===== src/rtl/dmem_dump_tx.sv =====
// Data-memory offload engine: stalls the core, reads a block of words through a
// synchronous read port and streams each word out as four UART 8N1 bytes, LSB byte first.
module dmem_dump_tx #(
  parameter int unsigned ADDR_W       = 8,
  parameter int unsigned CLKS_PER_BIT = 16
) (
  input  logic              clk,
  input  logic              reset,
  input  logic              start,
  input  logic [ADDR_W-1:0] base_addr,
  input  logic [ADDR_W-1:0] word_count,
  output logic              mem_rd_en,
  output logic [ADDR_W-1:0] mem_addr,
  input  logic [31:0]       mem_rdata,
  output logic              tx,
  output logic              busy,
  output logic              core_hold,
  output logic              done
);

  localparam int unsigned CntW = (CLKS_PER_BIT > 1) ? $clog2(CLKS_PER_BIT) : 1;
  localparam logic [CntW-1:0] CntMax = CntW'(CLKS_PER_BIT - 1);

  typedef enum logic [2:0] {
    StIdle, StFetch, StLatch, StStart, StData, StStop, StFin
  } state_e;

  state_e            state_q, state_d;
  logic [CntW-1:0]   cnt_q, cnt_d;
  logic [2:0]        bit_q, bit_d;
  logic [1:0]        byte_q, byte_d;
  logic [31:0]       word_q, word_d;
  logic [ADDR_W-1:0] ptr_q, ptr_d;
  logic [ADDR_W-1:0] remain_q, remain_d;
  logic [ADDR_W-1:0] addr_q, addr_d;
  logic              bit_end;

  assign bit_end = (cnt_q == CntMax);

  always_ff @(posedge clk or negedge reset) begin
    if (!reset) begin
      state_q  <= StIdle;
      cnt_q    <= '0;
      bit_q    <= '0;
      byte_q   <= '0;
      word_q   <= '0;
      ptr_q    <= '0;
      remain_q <= '0;
      addr_q   <= '0;
    end else begin
      state_q  <= state_d;
      cnt_q    <= cnt_d;
      bit_q    <= bit_d;
      byte_q   <= byte_d;
      word_q   <= word_d;
      ptr_q    <= ptr_d;
      remain_q <= remain_d;
      addr_q   <= addr_d;
    end
  end

  always_comb begin
    state_d   = state_q;
    cnt_d     = cnt_q;
    bit_d     = bit_q;
    byte_d    = byte_q;
    word_d    = word_q;
    ptr_d     = ptr_q;
    remain_d  = remain_q;
    addr_d    = addr_q;
    tx        = 1'b1;
    mem_rd_en = 1'b0;
    done      = 1'b0;

    // One baud counter shared by start, data and stop bits
    if (state_q == StStart || state_q == StData || state_q == StStop) begin
      cnt_d = bit_end ? '0 : cnt_q + CntW'(1);
    end

    unique case (state_q)
      StIdle: begin
        if (start) begin
          ptr_d    = base_addr;
          remain_d = word_count;
          state_d  = (word_count != '0) ? StFetch : StFin;
        end
      end
      StFetch: begin
        mem_rd_en = 1'b1;
        addr_d    = ptr_q;
        state_d   = StLatch;
      end
      StLatch: begin
        word_d   = mem_rdata;
        byte_d   = '0;
        ptr_d    = ptr_q + ADDR_W'(1);
        remain_d = remain_q - ADDR_W'(1);
        cnt_d    = '0;
        state_d  = StStart;
      end
      StStart: begin
        tx = 1'b0;
        if (bit_end) begin
          bit_d   = '0;
          state_d = StData;
        end
      end
      StData: begin
        tx = word_q[{byte_q, bit_q}];
        if (bit_end) begin
          if (bit_q == 3'd7) state_d = StStop;
          else               bit_d   = bit_q + 3'd1;
        end
      end
      StStop: begin
        if (bit_end) begin
          if (byte_q != 2'd3) begin
            byte_d  = byte_q + 2'd1;
            state_d = StStart;
          end else if (remain_q != '0) begin
            state_d = StFetch;
          end else begin
            state_d = StFin;
          end
        end
      end
      StFin: begin
        done    = 1'b1;
        state_d = StIdle;
      end
      default: state_d = StIdle;
    endcase
  end

  // Address is presented live during FETCH and held afterwards
  assign mem_addr  = (state_q == StFetch) ? ptr_q : addr_q;
  assign busy      = (state_q != StIdle);
  assign core_hold = busy;

endmodule


===== config.mk =====
export PLATFORM = ihp-sg13g2
export DESIGN_NAME = dmem_dump_tx
export DESIGN_NICKNAME = d
export VERILOG_FILES = /design/src/rtl/dmem_dump_tx.sv
export SDC_FILE = /design/constraint.sdc
export NUM_CORES = 1
export LEC_CHECK = 0
export BUFFER_PORTS_ARGS = -buffer_cell sg13g2_buf_2
export CAP_MARGIN = 20
export CORE_UTILIZATION = 30
export CTS_CLUSTER_DIAMETER = 30
export DETAILED_ROUTE_END_ITERATION = 10
export SYNTH_ARGS = -nofsm -noshare
export SYNTH_HDL_FRONTEND = slang
export SYNTH_SLANG_ARGS = --single-unit

===== constraint.sdc =====
create_clock -name clk -period 1.1 [get_ports clk]
set_input_delay 0.22 -clock clk [delete_from_list [all_inputs] [get_ports clk]]
set_output_delay 0.22 -clock clk [all_outputs]
set_load 0.02 [all_outputs]

# Yosys cells after proc, flatten, opt, wreduce, memory -nomap -nowiden
# Index checks and enable logic that the tools add are counted.
totals:
  register_bits: 68
  input_bits: 51
  out_inout_bits: 13
classes:
  n_addsub: 5
  order_cmp: 1
  n_eq_ne: 16
  muxes: 29
  reduce_logical: 14
op_table:
  columns: ["op", "count"]
  rows:
  - ["$mux W3", 11]
  - ["$pmux W8 S2", 2]
  - ["$mux W8", 3]
  - ["$pmux W3 S6", 1]
  - ["$reduce_bool A8 Y1", 2]
  - ["$eq A3 B3 Y1 const B", 4]
  - ["$mux W4", 3]
  - ["$ne A2 B2 Y1 const B", 6]
  - ["$add A8 B1 Y8 const B", 1]
  - ["$reduce_bool A2 Y1", 4]
  - ["$sub A8 B1 Y8 const B", 1]
  - ["$eq A3 B2 Y1 const B", 2]
  - ["$lt A5 B6 Y1 const B", 1]
  - ["$pmux W3 S2", 1]
  - ["$bmux W1 S5", 1]
  - ["$reduce_and A5 Y1", 1]
  - ["$add A4 B1 Y4 const B", 1]
  - ["$eq A4 B4 Y1 const B", 1]
  - ["$mux W2", 2]
  - ["$ne A2 B1 Y1 const B", 2]
  - ["$pmux W2 S2", 1]
  - ["$reduce_and A4 Y1", 1]
  - ["$add A3 B1 Y3 const B", 1]
  - ["$eq A3 B1 Y1 const B", 1]
  - ["8 further kinds", 11]

# Depth between registers and ports, before layout
# Gate-level depths: netlist of run 1.
logic_depth:
  ltp_word: 5
  depth_mapped: 8
  mapped_depth_nobuf: 5

# Least setup slack after synthesis of run 1
# OpenSTA, ideal clock, no wires.
synth_path:
  path_kind: "register to output"
  from: "reg bit_q[2]"
  to: "out tx"
  arrival_time_ps: 1030
  slack_ps: -150
  path_stages_with_launch: 6
  path_cell_list: "dfrbpq_1 -> buf_2 -> mux4_1 -> mux2_1 -> a221oi_1 -> a21oi_1"
synth_via:
  elab_chain_cells: 3
synth_lines:
  columns: ["item", "line_no", "rtl"]
  rows:
  - ["start, declared", "30", "logic [2:0] bit_q, bit_d;"]
  - ["start signal, assigned", "53", "bit_q <= bit_d;"]
  - ["$bmux W1 S5", "109", "tx = word_q[{byte_q, bit_q}];"]
  - ["$mux W1 (not written as such)", "109", null]
  - ["$pmux W1 S2", "80", "unique case (state_q)"]
  - ["end, declared", "15", "output logic tx,"]
# No other way between the ends. The select of a mux whose other input is x is not followed.

# Worst setup path in the final report of run 1
# Ends and elaborated chain as after synthesis.

==> flow_summary.toml, run 1 <==
[outcome]
status = "complete, but fails checks"
violations = "max-fanout violations, negative setup slack"

[grt]
use_metal3_pct = 8.89
globalRouteOverflowTotal = 0
groute.usage.overall_pct = 5.60
gr-usage-metal2_pct = 14.0
top_usage_layer = "Metal2"
use_metal4_pct = 0
antenna_found_initial = 0
grt_pass1_wl_um = 21900
grt_pass1_vias = 3420
grt_max_degree = 17

[finish]
antenna_cells = 0
final-seq-area_um2 = 3340
multiInputGateArea_um2 = 3120
area_delta_synth_final_pct = 39.2
utilization_pct = 42.5
nets = 587
layout-drive-gt1-share_pct = 27.7
num-fill-cells = 1322

[clocking]
path_clk_slew_ns = 0.03
cts_sinks = 68
clock_latency_ns = 0.29
ctsHoldBuffers = 0
cts-root-buf = "buf_8"
cts_buffer_depth = 2
htree_levels = 4
cts_made_buffers = 17
cts_tree = "built"

[routing]
drcViolationCount = 0
first_pass_iters = 4
via_per_inst = 6.06
ant_nets = 0
wl_per_cell_um = 25.4
vias = 3307
drt_iter0_drc = 239
totalWireLength_um = 13800

[synthesis]
yosys-top-cells-count = "68 x dfrbpq_1, 50 x mux2_1, 50 x o21ai_1"
synth_top_area_share_pct = 49.6
synth_area_leader_cell = "dfrbpq_1"
synth_area_um2 = 6720
syn_nets = 416
yosysMostFrequentCell = "dfrbpq_1"
synthDistinctLibCells = 30
syn-instance-count = 365
synth_seq_area_share_pct = 49.6
avgSynthCellArea_um2 = 18.4
synth_top_flop_cell = "dfrbpq_1"
ys_ff_latch = 68
yosys_warnings = 1
synth_area_leaders = "dfrbpq_1 50%, mux2_1 14%, o21ai_1 6.8%"

[placed_design]
place_hpwl_um = 10600
dp_slack_ns = -0.142
placement.io_buffers = 63
gp_congestion = 0.496

[floorplan]
dieWidth_um = 185
core-area_um2 = 22000
die_h_um = 185
nWellTaps = 0
dieArea_um2 = 34100
rows = 39
start_util_pct = 30.5
ios = 64

[worst_setup_path]
worstPathMaxFanout = 3
ff2ff_path_depth = 8
cp.arrival_ns = 1.29
r2r_end = "remain_q[7]"
worst-r2r-setup-slack_ns = 0.01
path_class = "reg2out"
cp-end-kind = "output pin"
cp-start-kind = "register"
required_ns = 0.88
r2r-start = "state_q[0]"

[timing]
drv_fanout = 1
tightest_slew_ns = 0.234
final_hold_viol_count = 0
skew_ns = 0.00678
finalCriticalPeriod_ns = 1.51
setup_viol = 12
fmax_mhz = 661
maxSlewHeadroom_pct = 90.7
fin_crit_sh_pct = 137
fin_ws_ns = -0.412
rsz0062_at_grt = "yes"
finalSetupTns_ns = -2.38
slew_violations = 0

[min_path]
hold_start = "mem_rdata[28]"
worstHoldPathCells = 2
holdPathEnd = "word_q[28]"
hold_path.class = "in2reg"

[pwr]
powerDensity_nw_per_um2 = 1410
p_leak_nw = 867
ir_drop_mv = 26.9

[flow_run]
drv_cap = 0
-- layout make-up --
class	count	area share (%)
multi-input cells	251	33.3
inverters	19	1.20
clock inverters	12	0.698
clock buffers	17	8.01
repair buffers	179	21.1
flip-flops and latches	68	35.7
-- routing by layer --
metal / wire length [um] / share of wire [%] / up-vias
Metal1: - / - / 1756
Metal4: 356 / 2.6 / 0
Metal3: 6070 / 44 / 70
Metal2: 7420 / 54 / 1481
Metal5: 0 / 0 / -
-- critical path: stages, from the launching register on --
cell and delay, ns:
dfrbpq_2 0.20, buf_2 0.09, mux4_1 0.22, mux2_1 0.12, a221oi_1 0.17, a21oi_2 0.11
buf_8 0.10
-- stage by stage --
step / cell area [um^2] / cells / hold slack, ns / total power [W]
after detailed placement: 7960 / 495 / 0.311 / 0.00929
after global routing: 9360 / 546 / 0.0880 / 0.0139
after global placement: 7950 / 494 / 0.307 / 0.00918
final: 9360 / 546 / 0.120 / 0.0132
after CTS: 9190 / 539 / 0.0972 / 0.0131
after floorplan: 6740 / 365 / 0.283 / 0.00785
-- cell families after synthesis --
kind of cell    count (synthesis)  synth area share [%]
compound gates                105                  16.0
simple gates                   89                  12.2
flops                          68                  49.6
mux                            56                  16.9
buf+inv                        46                  5.08
xor+xnor                        1                 0.216
-- cells in the final DEF (no fill, tap or decap), types with 12 or more instances in the layout --
| cell type | count |
|---|---|
| nor2_1 | 12 |
| buf_8 | 28 |
| mux2_1 | 50 |
| inv_1 | 28 |
| buf_2 | 70 |
| a21oi_1 | 16 |
| a22oi_1 | 15 |
| nand2_1 | 19 |
| dfrbpq_1 | 62 |
| a221oi_1 | 12 |
| o21ai_1 | 50 |
| buf_1 | 72 |
| buf_16 | 17 |
-- how the worst max path moves through the flow --
stage	start	cells past startpoint	slack [ns]	endpoint
4_1_cts	bit_q[2]	6	-0.44	tx
3_3_place_gp	bit_q[2]	7	-0.11	tx
5_1_grt	byte_q[0]	7	-0.51	tx
3_5_place_dp	bit_q[2]	7	-0.14	tx
2_1_floorplan	bit_q[2]	5	-0.08	tx
6_report	bit_q[2]	6	-0.41	tx
-- where the power goes --
part	total, W	switching [W]	internal [W]
combinational	0.00475	0.00202	0.00272
sequential	0.00536	0.000456	0.00491
clock	0.00310	0.000897	0.00220
-- sequential cells by signal (all words and copies together), names as in the netlist --
| signal | flops |
|---|---|
| word_q | 32 |
| addr_q | 8 |
| ptr_q | 8 |
| remain_q | 8 |
| cnt_q | 4 |
| bit_q | 3 |
| state_q | 3 |
| byte_q | 2 |
-- timing repair --
item | 4_1_cts | 5_1_grt
setup buffers | 15 | 9
gates resized for setup | 40 | 26
endpoints found under the setup margin | 24 | 34
pin swaps | 10 | 15
Note: power is estimated with default switching activity, not from simulation.
==> run 2: changes to the inputs <==
- CORE_MARGIN: not set -> 20
==> flow_summary.toml, run 2 (same netlist as run 1, synthesis figures left out) <==
[routing]
drt_iter0_drc = 208
vias = 3335
totalWireLength_um = 14300
wl_per_cell_um = 27.0
first_pass_iters = 4
ant_nets = 0
drcViolationCount = 0
via_per_inst = 6.30

[finish]
top_register = "word_q"
num-fill-cells = 1280
antenna_cells = 0
layout-drive-gt1-share_pct = 26.3
layout_commonest_cell = "buf_2"
mostFrequentLayoutCells = "71 x buf_2, 62 x dfrbpq_1, 61 x buf_1, 50 x mux2_1, 50 x o21ai_1"
utilization_pct = 42.5
nets = 570
area_delta_synth_final_pct = 35.7
largest_register_ffs = 32

[grt]
grt_pass1_vias = 3358
grt_pass1_wl_um = 21700
groute.usage.overall_pct = 5.27
grt_max_degree = 17
antenna_found_initial = 0
globalRouteOverflowTotal = 0

[pwr]
finalPower_w = 0.0130
p_sw_w = 0.00339
p_int_w = 0.00958
p_clk_share_pct = 24.2
powerDensity_nw_per_um2 = 1420
p_sw_share_pct = 26.2
p_comb_share_pct = 34.3
ir_drop_mv = 14.3
p_leak_nw = 845
p_seq_share_pct = 41.5

[outcome]
status = "complete, but fails checks"
violations = "max-fanout violations, negative setup slack"

[clocking]
cts-root-buf = "buf_8"
cts_sinks = 68
cts_buffer_depth = 2
cts_tree = "built"
htree_levels = 4
cts_made_buffers = 17
clock_latency_ns = 0.29
path_clk_slew_ns = 0.03

[timing]
fmax_mhz = 665
final_hold_viol_count = 0
tightest_slew_ns = 0.220
holdWs_ns = 0.122
rsz0062_at_grt = "yes"
drv_fanout = 1
finalCriticalPeriod_ns = 1.50
fin_crit_sh_pct = 137
maxSlewHeadroom_pct = 91.2
slew_violations = 0
skew_ns = 0.00887
setup_viol = 13
fin_ws_ns = -0.404

[worst_setup_path]
required_ns = 0.88
cp-end-kind = "output pin"
cp.arrival_ns = 1.28
worstPathMaxFanout = 6
cp-start-kind = "register"
path_class = "reg2out"

[flow_run]
drv_cap = 0

[floorplan]
ios = 64
start_util_pct = 31.3
dieArea_um2 = 36000
die_h_um = 190
core-area_um2 = 21400
rows = 38
nWellTaps = 0
dieWidth_um = 190

[placed_design]
place_hpwl_um = 10800
placement.io_buffers = 63
gp_congestion = 0.524
dp_slack_ns = -0.187

[min_path]
hold_path.class = "in2reg"
[run 2: cell types whose count changed in the layout (fill, tap and decap cells not counted), sizes merged]
cell  previous run  this run
buf            196       179
[run 2: layout make-up]
class / count / area, um^2 / share of cell area, %
multi-input combinational: 251 / 3100 / 34.0
sequential: 68 / 3340 / 36.6
clock buffer: 17 / 749 / 8.22
clock inverter: 12 / 65.3 / 0.716
timing repair buffer: 162 / 1730 / 19.0
inverter: 19 / 131 / 1.43
[run 2: power by group through the flow]
stage	clock, W	sequential, W	combinational (W)
global route	0.00329	0.00548	0.00484
detailed placement	0	0.00538	0.00373
CTS	0.00319	0.00538	0.00426
finish	0.00313	0.00538	0.00446
global placement	0	0.00537	0.00360
floorplan	0	0.00526	0.00259
[run 2: per-stage QoR]
step | cell area (um^2) | std cells | setup TNS (ns)
2_1_floorplan | 6740 | 365 | -0.0756
3_3_place_gp | 7830 | 486 | -0.158
3_5_place_dp | 7830 | 486 | -0.219
4_1_cts | 8960 | 522 | -2.21
5_1_grt | 9120 | 529 | -3.25
6_report | 9120 | 529 | -2.05
[run 2: critical path, stage by stage (launching register included)]
cell      delay, ns
dfrbpq_2       0.19
buf_8          0.09
mux4_1         0.22
mux2_1         0.12
a221oi_1       0.16
a21oi_2        0.12
buf_8          0.10
[run 2: what timing repair did]
action | 4_1_cts | 5_1_grt
pin swaps | 4 | 13
gates resized for setup | 37 | 19
setup endpoints to repair | 15 | 23
setup buffers | 7 | 9
hold buffers | 0 | 0
[run 2: final timing paths]
kind / to / depth (start not counted) / from / slack (ns)
worst max-delay path: tx / 6 / bit_q[2] / -0.40
worst min-delay path: word_q[23] / 2 / mem_rdata[23] / 0.12
worst max register to register: state_q[2] / 5 / remain_q[0] / -0.02
worst min register to register: word_q[20] / 1 / word_q[20] / 0.31
max in group asynchronous: word_q[7] / 2 / reset / 0.65
min in group asynchronous: word_q[12] / 1 / reset / 0.16
[run 2: per-layer routing]
| metal | track usage (%) | share of wire [%] | vias to the layer above | routed length, um |
|---|---|---|---|---|
| Metal5 | 0 | 0 | - | 0 |
| Metal4 | 0.0744 | 2.9 | 0 | 415 |
| Metal3 | 8.47 | 44 | 100 | 6340 |
| Metal2 | 13.1 | 53 | 1517 | 7540 |
| Metal1 | - | - | 1718 | - |
==> run 3: changes to the inputs <==
- CORE_UTILIZATION: 30 -> 45
- PLACE_DENSITY: not set -> 0.69
- SKIP_CTS_REPAIR_TIMING: not set -> 1
==> flow_summary.toml, run 3 (same netlist as run 1, synthesis figures left out) <==
[worst_setup_path]
worstPathMaxFanout = 7
cp-end-kind = "output pin"
path_class = "reg2out"
cp-start-kind = "register"
cp.arrival_ns = 1.34
required_ns = 0.88
worst_path_largest_cell_delay_ns = 0.23
crit_path_frequent_cell = "buf_8"
critPathTopFamily = "multiplexers"
cpMaxStageDelayCell = "mux4_1"
path_cells = "buf_8 -> mux4_1 -> mux2_1 -> a221oi_1 -> a21oi_2 -> buf_8"
path_buf_inv = 2

[pwr]
ir_drop_mv = 43.7
p_leak_nw = 410
powerDensity_nw_per_um2 = 1340
finalPower_w = 0.0117

[clocking]
cts_made_buffers = 17
cts_tree = "built"
cts_buffer_depth = 2
htree_levels = 4
clock_latency_ns = 0.33
cts_sinks = 68
path_clk_slew_ns = 0.03
cts-root-buf = "buf_4"

[finish]
area_delta_synth_final_pct = 29.8
top_register = "word_q"
largest_register_ffs = 32
nets = 567
layout-drive-gt1-share_pct = 28.3
fin_area_um2 = 8730
layout_commonest_cell = "buf_2"
mostFrequentLayoutCells = "80 x buf_2, 61 x dfrbpq_1, 54 x buf_1, 50 x o21ai_1, 49 x mux2_1"
antenna_cells = 0

[timing]
tightest_slew_ns = 0.216
final_hold_viol_count = 0
fmax_mhz = 641
finalCriticalPeriod_ns = 1.56
rsz0062_at_grt = "yes"
fin_ws_ns = -0.460
fin_crit_sh_pct = 142
slew_violations = 0
drv_fanout = 1
skew_ns = 0.00289
maxSlewHeadroom_pct = 91.4
setup_viol = 14

[floorplan]
dieWidth_um = 162
ios = 64
rows = 31
dieArea_um2 = 26300
die_h_um = 162
nWellTaps = 0
core-area_um2 = 14300
start_util_pct = 47.0

[routing]
drt_iter0_drc = 239
wl_metal2_um = 7770
totalWireLength_um = 13800
ant_nets = 0
routed-wl-metal4_um = 435
dr_wl_metal3_um = 5580
drcViolationCount = 0
first_pass_iters = 4
wl_per_cell_um = 26.2
via_per_inst = 6.26
vias = 3291

[flow_run]
drv_cap = 0

[grt]
groute.usage.overall_pct = 7.09
grt_pass1_vias = 3343
grt_max_degree = 17
grt_pass1_wl_um = 21300
globalRouteOverflowTotal = 0
antenna_found_initial = 0

[outcome]
status = "complete, but fails checks"
violations = "max-fanout violations, negative setup slack"

[placed_design]
placement.io_buffers = 63
place_area_um2 = 7830
gp_congestion = 0.493
dp_slack_ns = -0.133
place_hpwl_um = 10300

[min_path]
hold_path.class = "in2reg"
==> run 3: changes by cell type in the layout (fill, tap and decap cells not counted), sizes merged <==
cell,delta
buf,-3
==> run 3: where the power goes <==
| part | internal, W | switching (W) |
|---|---|---|
| Sequential | 0.00491 | 0.000478 |
| Clock | 0.00113 | 0.000738 |
| Combinational | 0.00245 | 0.00196 |
| Total | 0.00848 | 0.00318 |
==> run 3: routing by layer <==
| layer | share of wire [%] | global-route usage [%] | vias to the layer above |
|---|---|---|---|
| Metal1 | - | - | 1713 |
| Metal2 | 56 | 18.8 | 1502 |
| Metal3 | 40 | 10.5 | 76 |
| Metal4 | 3.2 | 0.0524 | 0 |
| Metal5 | 0 | 0 | - |
==> run 3: per-stage QoR <==
| step | util (%) | hold slack, ns | instances | TNS [ns] |
|---|---|---|---|---|
| after floorplan | - | 0.283 | 365 | -0.0756 |
| after global placement | 54.8 | 0.308 | 483 | -0.237 |
| after detailed placement | 54.8 | 0.312 | 483 | -0.306 |
| after CTS | 58.0 | 0.0616 | 512 | -4.10 |
| after global routing | 61.1 | 0.0540 | 526 | -3.90 |
| final | 61.1 | 0.0822 | 526 | -2.56 |
==> run 3: final cells by class <==
class / instances / area [um^2]
flip-flops and latches: 68 / 3340
clock buffers: 17 / 392
inverters: 19 / 112
clock inverters: 12 / 65.3
repair buffers: 159 / 1690
fillers: 751 / 5560
multi-input cells: 251 / 3120
==> run 3: final timing paths <==
check                      depth (start not counted)          start  slack [ns]          to
setup reg to reg                                   5    remain_q[0]           0  state_q[2]
hold / removal                                     2  mem_rdata[25]        0.08  word_q[25]
setup / recovery                                   6       bit_q[2]       -0.46          tx
max in group asynchronous                          3          reset        0.58  word_q[20]
min in group asynchronous                          1          reset        0.16   word_q[7]
hold reg to reg                                    1      word_q[3]        0.32   word_q[3]
